===== config.mk =====
export PLATFORM = ihp-sg13g2
export DESIGN_NAME = ram_access_ctrl
export DESIGN_NICKNAME = d
export VERILOG_FILES = /design/src/rtl/ram_access_pkg.sv /design/src/rtl/ram_lane_align.sv /design/src/rtl/ram_access_ctrl.sv
export SDC_FILE = /design/constraint.sdc
export NUM_CORES = 1
export LEC_CHECK = 0
export BUFFER_PORTS_ARGS = -buffer_cell sg13g2_buf_2
export CAP_MARGIN = 15
export CORE_UTILIZATION = 30
export DETAILED_ROUTE_END_ITERATION = 6
export SETUP_SLACK_MARGIN = 0.4
export SYNTH_ARGS = -nofsm -noshare
export SYNTH_HDL_FRONTEND = slang
export SYNTH_SLANG_ARGS = --single-unit

===== constraint.sdc =====
create_clock -name iClk -period 1.3 [get_ports iClk]
set_input_delay 0.26 -clock iClk [delete_from_list [all_inputs] [get_ports iClk]]
set_output_delay 0.26 -clock iClk [all_outputs]
set_load 0.03 [all_outputs]

===== src/rtl/ram_access_pkg.sv =====
// Shared types and helpers for the RAM load/store front end.
package ram_access_pkg;

    localparam int unsigned DATA_W = 32;
    localparam int unsigned LANE_W = 2;

    typedef enum logic [1:0] {SZ_B, SZ_H, SZ_W, SZ_RSV} size_e;

    typedef enum logic [1:0] {IDLE, ACCESS, WRITE, RESP} state_e;

    // True when the request cannot be serviced: reserved size or unaligned lane.
    function automatic logic req_illegal(input size_e size, input logic [LANE_W-1:0] lane);
        logic bad;
        case (size)
            SZ_B:    bad = 1'b0;
            SZ_H:    bad = lane[0];
            SZ_W:    bad = |lane;
            default: bad = 1'b1;
        endcase
        return bad;
    endfunction

endpackage


===== src/rtl/ram_lane_align.sv =====
// Byte-lane datapath: load extract/extend and sub-word store merge.
module ram_lane_align
    import ram_access_pkg::*;
(
    input  logic [DATA_W-1:0] word_i,
    input  logic [DATA_W-1:0] wdata_i,
    input  logic [LANE_W-1:0] lane_i,
    input  size_e             size_i,
    input  logic              uns_i,
    output logic [DATA_W-1:0] ld_data_c_o,
    output logic [DATA_W-1:0] st_data_c_o
);

    logic [7:0]  lane_byte;
    logic [15:0] lane_half;
    logic        sign_b;
    logic        sign_h;

    always_comb begin
        lane_byte = word_i[8*int'(lane_i) +: 8];
        lane_half = lane_i[1] ? word_i[31:16] : word_i[15:0];
        sign_b    = ~uns_i & lane_byte[7];
        sign_h    = ~uns_i & lane_half[15];

        ld_data_c_o = '0;
        case (size_i)
            SZ_B:    ld_data_c_o = {{24{sign_b}}, lane_byte};
            SZ_H:    ld_data_c_o = {{16{sign_h}}, lane_half};
            SZ_W:    ld_data_c_o = word_i;
            default: ld_data_c_o = '0;
        endcase
    end

    // Store merge: only the addressed lane(s) take new data.
    always_comb begin
        st_data_c_o = word_i;
        case (size_i)
            SZ_B:    st_data_c_o[8*int'(lane_i) +: 8] = wdata_i[7:0];
            SZ_H: begin
                if (lane_i[1]) st_data_c_o[31:16] = wdata_i[15:0];
                else           st_data_c_o[15:0]  = wdata_i[15:0];
            end
            SZ_W:    st_data_c_o = wdata_i;
            default: st_data_c_o = word_i;
        endcase
    end

endmodule


===== src/rtl/ram_access_ctrl.sv =====
// Load/store front end for a single-port async-read word RAM; sub-word
// stores are done as a read-modify-write through the WRITE state.
module ram_access_ctrl
    import ram_access_pkg::*;
#(
    parameter int unsigned ADDRWIDTH = 6,
    parameter int unsigned DATAWIDTH = 32
) (
    input  logic                   iClk,
    input  logic                   iRst_n,
    input  logic                   iReqValid,
    output logic                   oReqReady,
    input  logic                   iReqWrite,
    input  logic [1:0]             iReqSize,
    input  logic                   iReqUnsigned,
    input  logic [ADDRWIDTH+1:0]   iReqAddr,
    input  logic [DATAWIDTH-1:0]   iReqWData,
    output logic                   oRspValid,
    input  logic                   iRspReady,
    output logic [DATAWIDTH-1:0]   oRspRData,
    output logic                   oRspErr,
    output logic                   oMemWR,
    output logic [ADDRWIDTH-1:0]   oMemAddress,
    output logic [DATAWIDTH-1:0]   oMemWriteData,
    input  logic [DATAWIDTH-1:0]   iMemReadData
);

    localparam int unsigned BADDR_W = ADDRWIDTH + 2;

    if (DATAWIDTH != 32) begin : g_width_check
        $error("ram_access_ctrl: DATAWIDTH must be 32");
    end

    state_e               state_q, state_d;
    logic                 write_q, write_d;
    size_e                size_q,  size_d;
    logic                 uns_q,   uns_d;
    logic [BADDR_W-1:0]   addr_q,  addr_d;
    logic [DATA_W-1:0]    wdata_q, wdata_d;
    logic [DATA_W-1:0]    merge_q, merge_d;
    logic [DATA_W-1:0]    rdata_q, rdata_d;
    logic                 err_q,   err_d;

    logic [DATA_W-1:0]    ld_data;
    logic [DATA_W-1:0]    st_data;
    size_e                req_size;

    assign req_size = size_e'(iReqSize);

    ram_lane_align u_align (
        .word_i      (iMemReadData),
        .wdata_i     (wdata_q),
        .lane_i      (addr_q[LANE_W-1:0]),
        .size_i      (size_q),
        .uns_i       (uns_q),
        .ld_data_c_o (ld_data),
        .st_data_c_o (st_data)
    );

    always_ff @(posedge iClk or negedge iRst_n) begin
        if (!iRst_n) begin
            state_q <= IDLE;
            write_q <= 1'b0;
            size_q  <= SZ_B;
            uns_q   <= 1'b0;
            addr_q  <= '0;
            wdata_q <= '0;
            merge_q <= '0;
            rdata_q <= '0;
            err_q   <= 1'b0;
        end else begin
            state_q <= state_d;
            write_q <= write_d;
            size_q  <= size_d;
            uns_q   <= uns_d;
            addr_q  <= addr_d;
            wdata_q <= wdata_d;
            merge_q <= merge_d;
            rdata_q <= rdata_d;
            err_q   <= err_d;
        end
    end

    // Next-state and request/response register updates.
    always_comb begin
        state_d = state_q;
        write_d = write_q;
        size_d  = size_q;
        uns_d   = uns_q;
        addr_d  = addr_q;
        wdata_d = wdata_q;
        merge_d = merge_q;
        rdata_d = rdata_q;
        err_d   = err_q;

        case (state_q)
            IDLE: begin
                if (iReqValid) begin
                    write_d = iReqWrite;
                    size_d  = req_size;
                    uns_d   = iReqUnsigned;
                    addr_d  = iReqAddr;
                    wdata_d = iReqWData;
                    rdata_d = '0;
                    err_d   = req_illegal(req_size, iReqAddr[LANE_W-1:0]);
                    state_d = err_d ? RESP : ACCESS;
                end
            end
            ACCESS: begin
                if (write_q) begin
                    if (size_q == SZ_W) begin
                        state_d = RESP;
                    end else begin
                        merge_d = st_data;
                        state_d = WRITE;
                    end
                end else begin
                    rdata_d = ld_data;
                    state_d = RESP;
                end
            end
            WRITE: begin
                state_d = RESP;
            end
            RESP: begin
                if (iRspReady) state_d = IDLE;
            end
            default: state_d = IDLE;
        endcase
    end

    // RAM write port: a word store writes in ACCESS, sub-word stores in WRITE.
    always_comb begin
        oMemWR        = 1'b0;
        oMemWriteData = '0;
        if (state_q == ACCESS && write_q && size_q == SZ_W) begin
            oMemWR        = 1'b1;
            oMemWriteData = wdata_q;
        end else if (state_q == WRITE) begin
            oMemWR        = 1'b1;
            oMemWriteData = merge_q;
        end
    end

    assign oReqReady   = (state_q == IDLE);
    assign oRspValid   = (state_q == RESP);
    assign oRspRData   = rdata_q;
    assign oRspErr     = err_q;
    assign oMemAddress = addr_q[BADDR_W-1:LANE_W];

endmodule


# Word level (Yosys, flattened, before mapping)
# Index checks and enable logic that the tools add are counted.
# W data, S select, Z words.
# classes
n_shift,3
n_addsub,1
n_eq_ne,10
mux,22
order_cmp,0
bitwise,4
div_mod_pow,0
reduce_logical,11
mul,0
# op_table
cell,count
$mux W32,4
$pmux W32 S2,2
$pmux W32 S3,1
$mux W16,3
$neg A5 Y33,1
$shift A8 B33 Y32 const A,1
$shiftx A8 B33 Y32,1
$bwmux W32,1
$shiftx A32 B6 Y8,1
$eq A2 B2 Y1 const B,4
$mux W2,4
$pmux W2 S4,1
$eq A2 B1 Y1 const B,3
$logic_not A2 Y1,3
$reduce_and A3 Y1,2
$mux W1,5
$ne A2 B2 Y1 const B,2
$reduce_and A2 Y1,2
$pmux W1 S3,1
$and A1 B1 Y1,2
$logic_and A1 B1 Y1,2
$ne A2 B1 Y1 const B,1
$not A1 Y1,2
$reduce_bool A2 Y1,1
$reduce_or A2 Y1,1
# word_totals
register_bits,111
word_cells,60
ram_bits,0
rom_bits,0
input_bits,80
mem_count,0
out_inout_bits,74
latch_bits,0

# Longest topological paths before layout
# Gate-level depths: netlist of the first run.
# logic_depth
ltp_word,7
depth_mapped,8

# Hierarchy
# A second synthesis of the first run with hierarchy kept.
# hier_totals
cells_unflattened,622
hier_area_um2,11557.6
# modules_own_cells
mod,instances,area_per_inst_um2,cells_each
ram_access_ctrl,1,8964.9,372
ram_lane_align,1,2592.7,250

# Worst setup path after synthesis of the first run
# Ideal clock, no wire load.
# synth_timing
path_type,register -> output
startpoint,register size_q[1]
endpoint,output port oMemWriteData[12]
t_arrival_ps,895
path_buffers,3
stages_incl_launch_ff,8
slack_ps,145
cell_sequence,dfrbpq_1 > nor2b_1 > buf_2 > and3_1 > buf_2 > buf_2 > a22oi_1 > inv_1
# synth_via
elab_chain_cells,3
# synth_lines
element,line_no,source
start: declaration,ram_access_ctrl.sv:36,"size_e size_q, size_d;"
start signal: assignment,ram_access_ctrl.sv:74,size_q <= size_d;
$eq A2 B2 Y1,ram_access_ctrl.sv:136,if (state_q == ACCESS && write_q && size_q == SZ_W) begin
$logic_and A1 B1 Y1,ram_access_ctrl.sv:136,
$mux W32,ram_access_ctrl.sv:136,
end: declaration,ram_access_ctrl.sv:24,"output logic [DATAWIDTH-1:0] oMemWriteData,"
# Every way passes these cells.

# Worst setup path in the final report of the first run
# layout_timing
startpoint,register write_q
endpoint,output port oMemWriteData[26]
# layout_via
elab_chain_cells,3
# layout_lines
element,line_no,source
start: declaration,ram_access_ctrl.sv:35,"logic write_q, write_d;"
start signal: assignment,ram_access_ctrl.sv:73,write_q <= write_d;
$logic_and A1 B1 Y1 (2 in series),ram_access_ctrl.sv:136,
$mux W32,ram_access_ctrl.sv:136,
# Every way passes these cells.

==> results.md, run 1 <==
* Run status: complete, but fails checks
* Simple-Gate Fraction of Synth Area at 10.3%
* Post-CTS Hold Buffers at 0
* Clock Root Buffer: buf_8
* CTS tree: built
* Row count at around 50
* Proportion of synthesized area in mux cells at 15.4%
* Max-fanout violation count at 1
* Share of cells above drive strength 1 at a little over two fifths
* Post-synthesis compound-gate area fraction at 14.2%
* All-Layer GR Usage at between 7 and 8%
* Worst slew pin tran at approximately 0.25 ns
* Failing checks: max-fanout violations, negative setup slack
* DRC at 0
* Crit end category: primary output
* First-pass GRT wire length at 41.0 mm
* Synth Instances at 567
* Class of the worst hold path: input pin to flip-flop
* Max FO, Critical Path at 7
* Pin count of the biggest net entering global routing at 17
* Die Y-Extent at 222 µm
* Final GP Congestion at around 0.53
* Final hold violation count at 0
* Max Slew Vio Count at 0
* Pre-CTS setup slack at 0.0422 ns
* Tapcell Cnt at 0
* #FFs+latches synth at 111
* Die area at roughly 0.049 mm²
* HPWL after detailed placement at 22.5 mm
* Number of CTS-inserted buffers at 17
* Port Buf Inserts at 153
* Critical path required time at 1.04 ns
* Wl on Metal2 at ~15 mm
* Final #Nets at 889
* Net Count, Synth at 647
* Worst setup SP type: flip-flop
* Via-per-instance ratio at between 6 and 7
* Mapped Area at 0.0105 mm²
* Period utilization at 113%
* Power Density at 1250 mW/mm²
* Reg-to-reg endpoint: oRspRData[5]$_DFFE_PN0P_
* Initial DRC count at 312
* Hold path cells at 2
* Largest family of logic cells by synthesized area: multiplexers
* Max Fclk at just under 700 MHz
* Worst-Skew Late Latency at about 0.32 ns
* RR Startpoint: size_q[0]$_DFFE_PN0P_
* FF/Latch Area at between 0.005 and 0.006 mm²
* Critical Path Sink: oMemWriteData[26]
* Post-Syn Area per Cell at 18.6 µm²
* Final setup viols at 33
* Routed vias at 5048
* Setup ws final at -0.168 ns
* Cell count of the worst reg-to-reg path at 6
* Seq/Total Area, Yosys at 51.7%
* Post-synthesis xor/xnor area fraction at 0%
* Vias in the first global route at ~5300
* Crit path from: write_q$_DFFE_PN0P_
* Worst vdd ir at 26500 µV
* Area taken by multi-input logic gates at 0.00431 mm²
* Global route total overflow at 0
* ANT nets after route at 0
* Starting Density at 30.4%
* Leakage Power at roughly 1.4 µW
* Ant. Diodes at 0
* Hold WS at between 0.1 and 0.15 ns
* Router iterations before antenna repair at 4
* Register-to-register setup slack at around 0.15 ns
* Final min period at roughly 1.5 ns
* TritonCTS Sinks at 111
* I/O pin count at around 150
* Slew headroom at ~90%
* H-Tree Depth at 4
* Routed wl Metal3 at 12.9 mm
* Antenna violations before repair at 0
* Routed WL at 28.5 mm
* Kind of critical path: flip-flop to primary output
* Distinct cells, synth at 30
* P&R area growth vs syn at 40.9%
* HP Start: iReqAddr[7]
* Post-DR wirelength/cell at 35.2 µm
* Die width at 222 µm
* Metal4 Wirelength at 535 µm
* Worst Path Arrival at 1.21 ns
* Clock skew at 0.0229 ns
* Synth warn at 1
* Core area at ~0.035 mm²
* Clock Path Buffers at 2
* MaxCap Viol Count at 0
* RSZ-0062 raised after global routing: yes
* Clock-pin slew on the worst setup and hold paths at approximately 0.03 ns
* Fill cells at 2046
## repair_timing
action                     in CTS  in global routing
setup buffers                  21                 15
gates resized for setup       162                 77
pin swaps                       8                 13
setup endpoints to repair     167                168
## synthesized netlist by cell type
master	number	share of area [%]
dfrbpq_1	111	52
a22oi_1	87	9.0
mux2_1	86	15
nand2_1	59	4.1
inv_1	45	2.3
a21oi_1	31	2.7
buf_1	23	1.6
buf_2	15	1.3
buf_4	15	2.1
o21ai_1	14	1.2
nand2b_1	12	1.0
nor2_1	12	0.83
and3_1	9	1.1
a221oi_1	7	0.97
and4_1	7	0.97
and2_1	6	0.52
buf_8	5	1.1
nor2b_1	5	0.43
nor3_1	3	0.26
or2_1	3	0.26
a21oi_2	2	0.28
nor2_2	2	0.21
a21o_1	1	0.12
mux2_2	1	0.19
mux4_1	1	0.36
nand2_2	1	0.10
nand3_1	1	0.086
nand3b_1	1	0.12
nor2b_2	1	0.12
nor4_2	1	0.21
## power by group
| part | total (µW) | switching [µW] | internal [µW] |
|---|---|---|---|
| Clock | 2830 | 975 | 1850 |
| Combinational | 7620 | 3460 | 4160 |
| Sequential | 8020 | 979 | 7040 |
| Total | 18500 | 5410 | 13100 |
## cells in the final DEF, fill, tap and decap left out, types with 4 or more instances in the layout
master	count
dfrbpq_2	35
a22oi_1	87
inv_2	32
nor2b_2	4
a21oi_1	29
o21ai_1	14
buf_1	63
buf_8	93
a221oi_1	7
inv_1	14
mux2_1	86
nand2_1	41
buf_16	19
nor2_1	9
a21oi_2	4
and3_1	8
buf_2	109
nor2_2	5
nand2_2	19
dfrbpq_1	76
nand2b_1	12
and4_1	7
buf_4	14
## per-stage QoR
| stage | total power, µW | area, µm² | cells | setup TNS [ns] | utilization [%] |
|---|---|---|---|---|---|
| floorplan | 11900 | 11000 | 567 | 0 | - |
| global placement | 13500 | 12300 | 754 | 0 | 35.5 |
| detailed placement | 13600 | 12300 | 754 | 0 | 35.5 |
| CTS | 17800 | 14200 | 793 | -4.03 | 41.1 |
| global route | 19300 | 14800 | 808 | -9.58 | 42.9 |
| finish | 18500 | 14800 | 808 | -3.69 | 42.9 |
## per-layer routing
layer / track usage (%) / up-vias / part of all wire, %
Metal5: 0 / - / 0
Metal4: 0.0622 / 0 / 1.9
Metal3: 12.4 / 101 / 45
Metal2: 18.6 / 2368 / 53
Metal1: - / 2579 / -
## final cells by class
type,instances,share of cell area [%]
inverters,45,2.04
clock inverters,1,0.0367
clock buffers,17,5.06
multi-input cells,353,29.1
flip-flops and latches,111,37.1
repair buffers,281,26.7
## critical path, cell delays in order, from the launching register on
cell and delay [ns]:
dfrbpq_1 0.18, nor2b_2 0.10, and3_2 0.18, buf_8 0.11
buf_16 0.08, a22oi_1 0.09, inv_2 0.06, buf_8 0.08
## cells by family (layout without fill, tap and decap cells)
family | after synthesis | in the layout
AND/OR/NAND/NOR | 123 | 123
flip-flops | 111 | 111
multiplexers | 88 | 88
AO/OA/AOI/OAI | 142 | 142
buffers and inverters | 103 | 344
## worst min-delay path by stage
| stage | to | slack (ns) |
|---|---|---|
| 6_report | addr_q[7]$_DFFE_PN0P_ | 0.13 |
| 3_5_place_dp | oRspRData[11]$_DFFE_PN0P_ | 0.28 |
| 4_1_cts | addr_q[5]$_DFFE_PN0P_ | 0.12 |
| 3_3_place_gp | oRspRData[11]$_DFFE_PN0P_ | 0.28 |
| 5_1_grt | uns_q$_DFFE_PN0P_ | 0.03 |
| 2_1_floorplan | merge_q[24]$_DFFE_PN0P_ | 0.26 |
## registers in the layout, summed over array words and instances (netlist names)
register / cells
size_q: 2
state_q: 2
uns_q: 1
merge_q: 32
oRspRData: 32
write_q: 1
wdata_q: 32
oRspErr: 1
addr_q: 8
No activity file was read; power rests on OpenSTA's default activity.
==> run 2, diff against run 1 <==
--- a/config.mk
+++ b/config.mk
@@ -5,10 +5,12 @@
 export SDC_FILE = /design/constraint.sdc
 export NUM_CORES = 1
 export LEC_CHECK = 0
+export ABC_AREA = 1
 export BUFFER_PORTS_ARGS = -buffer_cell sg13g2_buf_2
 export CAP_MARGIN = 15
 export CORE_UTILIZATION = 30
 export DETAILED_ROUTE_END_ITERATION = 6
+export GPL_TIMING_DRIVEN = 0
 export SETUP_SLACK_MARGIN = 0.4
 export SYNTH_ARGS = -nofsm -noshare
 export SYNTH_HDL_FRONTEND = slang
==> run 2 against run 1 <==
Net effect:
- the flow still finishes with violations (max-fanout violations, negative setup slack)
- cell count up 34%
- clock power grew 6%
- critical path type is now flip-flop to flip-flop
- synthesized cell count rose by 38%
- total power up 5.1%
- highest routed layer is now Metal5
- non-clock buffer count is 38 higher
- global-route usage rose by 1.1 points
==> results.md, run 2 <==
* Proportion of synthesized area in mux cells at 2.64%
* Top_reg_cell synth: dfrbpq_1
* Core area at 0.0361 mm²
* Routed WL at between 30 and 40 mm
* Clock Path Buffers at 2
* Leakage Power at 1.37 µW
* P&R area growth vs syn at 52.0%
* DRC at 0
* Tapcell Cnt at 0
* First-pass GRT wire length at 48.5 mm
* Ant. Diodes at 0
* Period utilization at 140%
* Hold worst-path end: wdata_q[13]$_DFFE_PN0P_
* Failing checks: max-fanout violations, negative setup slack
* Max incr delay on CP at 0.19 ns
* Class of the worst hold path: input pin to flip-flop
* Synth cell count leaders: nand2_1, dfrbpq_1, nor2_1, a21oi_1, inv_1
* Number of CTS-inserted buffers at 17
* Post-Syn Area per Cell at roughly 14 µm²
* Final hold violation count at 0
* Crit end category: flip-flop
* Placed cell count at 994
* CP most frequent cell: buf_1
* Most numerous cell in the Yosys netlist: nand2_1
* Router iterations before antenna repair at 5
* Max Slew Vio Count at 0
* Simple-Gate Fraction of Synth Area at 27.7%
* RR Startpoint: size_q[1]$_DFFE_PN0P_
* Final GP Congestion at 0.514
* Final min period at approximately 1.8 ns
* Worst slew pin tran at 0.260 ns
* Most frequent cells in the layout: nand2_1, buf_2, dfrbpq_1
* Post-DR wirelength/cell at 32.0 µm
* Largest family of logic cells by synthesized area: simple AND/OR/NAND/NOR gates
* FF/Latch Area at between 0.005 and 0.006 mm²
* CP cell instances: buf_16, buf_16, inv_8, nor2_2, buf_1, buf_1, buf_1, buf_1, buf_1, buf_1, buf_1, buf_2, buf_8, nor3_1, buf_2, buf_8, buf_16, buf_16, o21ai_1, o21ai_1
* Initial DRC count at about 460
* Area taken by multi-input logic gates at 0.00523 mm²
* Die area at 0.0513 mm²
* Yosys top cell by area: dfrbpq_1
* Clock skew at 0.00456 ns
* Clock Root Buffer: buf_8
* Pin count of the biggest net entering global routing at 17
* Synth warn at 1
* Starting Density at 30.5%
* Slew headroom at 89.6%
* Setup TNS at -36.85 ns
* Hold WS at 0.115 ns
* H-Tree Depth at 4
* Fill cells at 2147
* Post-synthesis xor/xnor area fraction at 0%
* Synth Instances at 780
* Worst Path Arrival at 1.98 ns
* Seq/Total Area, Yosys at 49.4%
* Routed vias at ~6400
* Run status: complete, but fails checks
* Share of cells above drive strength 1 at 40.4%
* Port Buf Inserts at 153
* Final setup viols at slightly above 90
* Via-per-instance ratio at 5.90
* Design Power at 19400 µW
* Synth top area share at 49.4%
* Final #Nets at 1150
* #FFs+latches synth at 111
* Clock-pin slew on the worst setup and hold paths at 0.03 ns
* All-Layer GR Usage at 8.68%
* Critical path required time at 1.47 ns
* Synth area leaders: dfrbpq_1, nand2_1, a21oi_1
* Row count at 50
* Worst vdd ir at 22900 µV
* RSZ-0062 raised after global routing: yes
* Critical path's slowest cell: dfrbpq_2
* Antenna violations before repair at 0
* Distinct cells, synth at 23
* Hold path cells at 3
* Layout Cells excl Fill at 1082
* Worst setup SP type: flip-flop
* Mapped Area at around 0.011 mm²
* MaxCap Viol Count at 0
* Max FO, Critical Path at 8
* HPWL after detailed placement at approximately 27 mm
* Die Y-Extent at 227 µm
* I/O pin count at between 150 and 200
* Vias in the first global route at around 6400
* HP Start: iReqWData[13]
* Post-CTS Hold Buffers at 0
* Global route total overflow at 0
* Cell count of the worst reg-to-reg path at 20
* Net Count, Synth at 860
* Worst-Skew Late Latency at 0.30 ns
* Die width at ~230 µm
* TritonCTS Sinks at 111
* CTS tree: built
* Max Fclk at 551 MHz
* Commonest non-fill, non-tap cell in the layout: nand2_1
* ANT nets after route at 0
* Reg-to-reg endpoint: merge_q[3]$_DFFE_PN0P_
* Register-to-register setup slack at -0.51 ns
* Post-synthesis compound-gate area fraction at 12.4%
* Setup ws final at -0.514 ns
* Max-fanout violation count at 1
* Kind of critical path: flip-flop to flip-flop
* Power Density at between 1000 and 1500 mW/mm²
## run 2: cell count changes after synthesis, moves of 33 or more
cell / previous run / this run
a21oi_1: 31 / 64
mux2_1: 86 / 16
nand2_1: 59 / 238
a22oi_1: 87 / 21
nor2_1: 12 / 67
nand3_1: 1 / 37
o21ai_1: 14 / 58
## run 2: timing repair
item | CTS | global route
gates resized for setup | 173 | 155
hold endpoints to repair | 0 | 0
setup endpoints to repair | 175 | 202
pin swaps | 20 | 55
setup buffers | 28 | 29
## run 2: power by group
part           switching, µW  total, µW  internal [µW]
Sequential               624       7270           6650
Combinational           4770       9140           4370
Clock                   1030       2990           1960
Total                   6430      19400          13000
## run 2: routing by layer
metal	wire length [µm]	track usage [%]	share of wire [%]	vias up
Metal1	-	-	-	3183
Metal2	17500	21.3	51	2946
Metal3	15100	13.9	44	249
Metal4	1950	0.350	5.6	8
Metal5	49	0	0.14	-
## run 2: worst max-delay path by stage
stage                          start                      to  slack, ns  cells past startpoint
4_1_cts        size_q[1]$_DFFE_PN0P_        oMemWriteData[3]      -0.50                     11
2_1_floorplan  size_q[1]$_DFFE_PN0P_       oMemWriteData[10]       0.03                      7
5_1_grt        size_q[1]$_DFFE_PN0P_  merge_q[4]$_DFFE_PN0P_      -0.60                     20
6_report       size_q[1]$_DFFE_PN0P_  merge_q[3]$_DFFE_PN0P_      -0.51                     20
3_3_place_gp                  iRst_n   addr_q[2]$_DFFE_PN0P_      -0.66                      1
3_5_place_dp   size_q[1]$_DFFE_PN0P_        oMemWriteData[3]      -0.86                     11
## run 2: cell families after synthesis
group           count (synthesis)
simple gates                  393
compound gates                145
buf+inv                       115
flops                         111
mux                            16
## run 2: per-stage QoR
stage | utilization [%] | cell area [µm²] | setup WS, ns
2_1_floorplan | - | 11200 | 0.0306
3_3_place_gp | 34.9 | 12600 | -0.660
5_1_grt | 46.3 | 16700 | -0.603
3_5_place_dp | 36.2 | 13100 | -0.859
4_1_cts | 42.5 | 15400 | -0.496
6_report | 46.3 | 16700 | -0.514
## run 2: worst max-delay path, delay by kind of cell, from the launching register on
kind / cells / cell delay (ns)
buffers and inverters: 16 / 1.20
DFF: 1 / 0.19
and+or+nand+nor: 2 / 0.15
AOI/OAI and AO/OA: 2 / 0.15
## run 2: final cells by class
type	instances	share of cell area, %
multi-input cells	554	31.2
clock inverters	1	0.0325
plain buffers	48	6.51
inverters	67	2.47
flip-flops and latches	111	32.6
clock buffers	30	5.04
repair buffers	271	22.1
==> run 3, diff against run 2 <==
--- a/config.mk
+++ b/config.mk
@@ -12,6 +12,7 @@
 export DETAILED_ROUTE_END_ITERATION = 6
 export GPL_TIMING_DRIVEN = 0
 export SETUP_SLACK_MARGIN = 0.4
+export SKIP_LAST_GASP = 1
 export SYNTH_ARGS = -nofsm -noshare
 export SYNTH_HDL_FRONTEND = slang
 export SYNTH_SLANG_ARGS = --single-unit
==> run 3 against run 2 <==
Net effect:
- the flow still finishes with violations (max-fanout violations, negative setup slack)
- clock skew up 0.0053 ns
- sequential share of layout area down 0.76 points
- via count up 0.49%
- combinational power up 5.9%
- die area unchanged
- routed wire length up 0.47%
- core utilization up 1.5 points
- register-to-register slack worse by 0.04 ns
==> results.md, run 3 (synthesis gave the netlist of run 2 again) <==
* Clock Root Buffer: buf_8
* MaxCap Viol Count at 0
* Row count at 50
* Max FO, Critical Path at 8
* Share of cells above drive strength 1 at 41.8%
* First-pass GRT wire length at 48.6 mm
* Leakage Power at 1.35 µW
* Die Y-Extent at approximately 230 µm
* Vias in the first global route at 6438
* Max incr delay on CP at 0.20 ns
* Setup TNS at -39.73 ns
* Crit path from: size_q[1]$_DFFE_PN0P_
* DRC at 0
* Final GP Congestion at 0.514
* Initial DRC count at 408
* Worst slew pin tran at 0.271 ns
* P&R area growth vs syn at 57.0%
* Worst-Skew Late Latency at 0.31 ns
* RR Startpoint: size_q[1]$_DFFE_PN0P_
* Final #Nets at 1167
* All-Layer GR Usage at around 8.7%
* Routed vias at 6417
* Number of CTS-inserted buffers at 17
* ANT nets after route at 0
* Port Buf Inserts at 153
* TritonCTS Sinks at about 110
* Crit end category: flip-flop
* Power Density at 1160 mW/mm²
* Starting Density at 30.5%
* Clock-pin slew on the worst setup and hold paths at 0.03 ns
* Slew headroom at between 80% and 90%
* Max-fanout violation count at 1
* Max Slew Vio Count at 0
* Most frequent cells in the layout: nand2_1, buf_2, buf_1
* Final min period at 1.85 ns
* I/O pin count at 154
* Post-CTS Hold Buffers at 0
* Run status: complete, but fails checks
* Period utilization at 143%
* CTS tree: built
* CP most frequent cell: buf_1
* Global route total overflow at 0
* Layout Utilization at 47.9%
* Kind of critical path: flip-flop to flip-flop
* Post-DR wirelength/cell at about 32 µm
* Max Fclk at 540 MHz
* CP cell instances: buf_16, buf_16, inv_8, nor2_2, buf_1, buf_1, buf_2, buf_1, buf_1, buf_1, buf_1, buf_2, buf_8, inv_8, nand2_1, buf_8, buf_16, buf_8, buf_8, a21oi_1, a22oi_1
* Pin count of the biggest net entering global routing at 17
* Die area at 0.0513 mm²
* Critical path required time at approximately 1.5 ns
* Worst Path Arrival at 2.02 ns
* Worst setup SP type: flip-flop
* Ant. Diodes at 0
* Pre-CTS setup slack at -0.859 ns
* Antenna violations before repair at 0
* Clock skew at 0.00982 ns
* Tapcell Cnt at 0
* Failing checks: max-fanout violations, negative setup slack
* Worst vdd ir at 24900 µV
* HP Start: iReqWData[3]
* Router iterations before antenna repair at 5
* Via-per-instance ratio at 5.84
* Die width at 227 µm
* H-Tree Depth at 4
* Final setup viols at 93
* Core area at around 0.036 mm²
* Critical path's slowest cell: dfrbpq_2
* HPWL after detailed placement at 27.0 mm
* Final hold violation count at 0
* Class of the worst hold path: input pin to flip-flop
* Clock Path Buffers at 2
* Commonest non-fill, non-tap cell in the layout: nand2_1
* Routed WL at 34.8 mm
* Fill cells at 2130
* RSZ-0062 raised after global routing: yes
* Setup ws final at -0.553 ns
[run 3: changes by cell type in the layout (fill, tap and decap cells not counted), moves of 6 or more]
cell / before / now
nand2_2: 70 / 55
nor2b_1: 15 / 21
nand2_1: 174 / 189
dfrbpq_1: 105 / 77
buf_1: 78 / 90
buf_8: 35 / 73
dfrbpq_2: 6 / 34
buf_2: 173 / 143
nor2b_2: 12 / 6
[run 3: metrics by stage]
stage / hold WS (ns) / instances / power, µW / instance area (µm²)
after floorplan: 0.267 / 780 / 11200 / 11200
after global placement: 0.281 / 933 / 13300 / 12600
after detailed placement: 0.283 / 994 / 13700 / 13100
after CTS: 0.103 / 1053 / 17500 / 14800
after global routing: 0.0852 / 1099 / 21000 / 17300
final: 0.117 / 1099 / 20100 / 17300
[run 3: final cells by class]
cell class,instances,area [µm²],share of cell area (%)
Sequential cell,111,5500,31.8
Clock buffer,30,844,4.88
Timing Repair Buffer,288,4240,24.5
Buffer,48,1090,6.31
Clock inverter,1,5.44,0.0315
Multi-Input combinational cell,554,5190,30.0
Inverter,67,417,2.41
[run 3: path summary, 6_finish.rpt]
path,end,cells past startpoint,slack (ns)
max in group asynchronous,oRspRData[16]$_DFFE_PN0P_,5,0.44
hold reg to reg,oRspRData[3]$_DFFE_PN0P_,2,0.29
min in group asynchronous,oRspRData[28]$_DFFE_PN0P_,2,0.36
setup reg to reg,merge_q[9]$_DFFE_PN0P_,21,-0.55
hold / removal,wdata_q[3]$_DFFE_PN0P_,3,0.12
setup / recovery,merge_q[9]$_DFFE_PN0P_,21,-0.55
[run 3: layer usage]
layer	global-route usage [%]	routed length [µm]
Metal2	21.3	17600
Metal5	0	57
Metal3	13.9	15100
Metal4	0.359	2010
[run 3: timing repair]
item | CTS | global route
cloned | 0 | 0
endpoints found under the setup margin | 175 | 213
pin swaps | 14 | 37
setup buffers | 28 | 46
gates resized for setup | 95 | 318
[run 3: critical path, delay by kind of cell (launching register included)]
kind            cells  cell delay [ns]
compound gates      2             0.13
buf+inv            17             1.25
simple gates        2             0.15
flops               1             0.20
[run 3: report_power, final]
| group | total, µW | internal, µW | switching (µW) |
|---|---|---|---|
| sequential | 7400 | 6710 | 688 |
| combinational | 9680 | 4870 | 4810 |
| clock | 3000 | 1960 | 1040 |
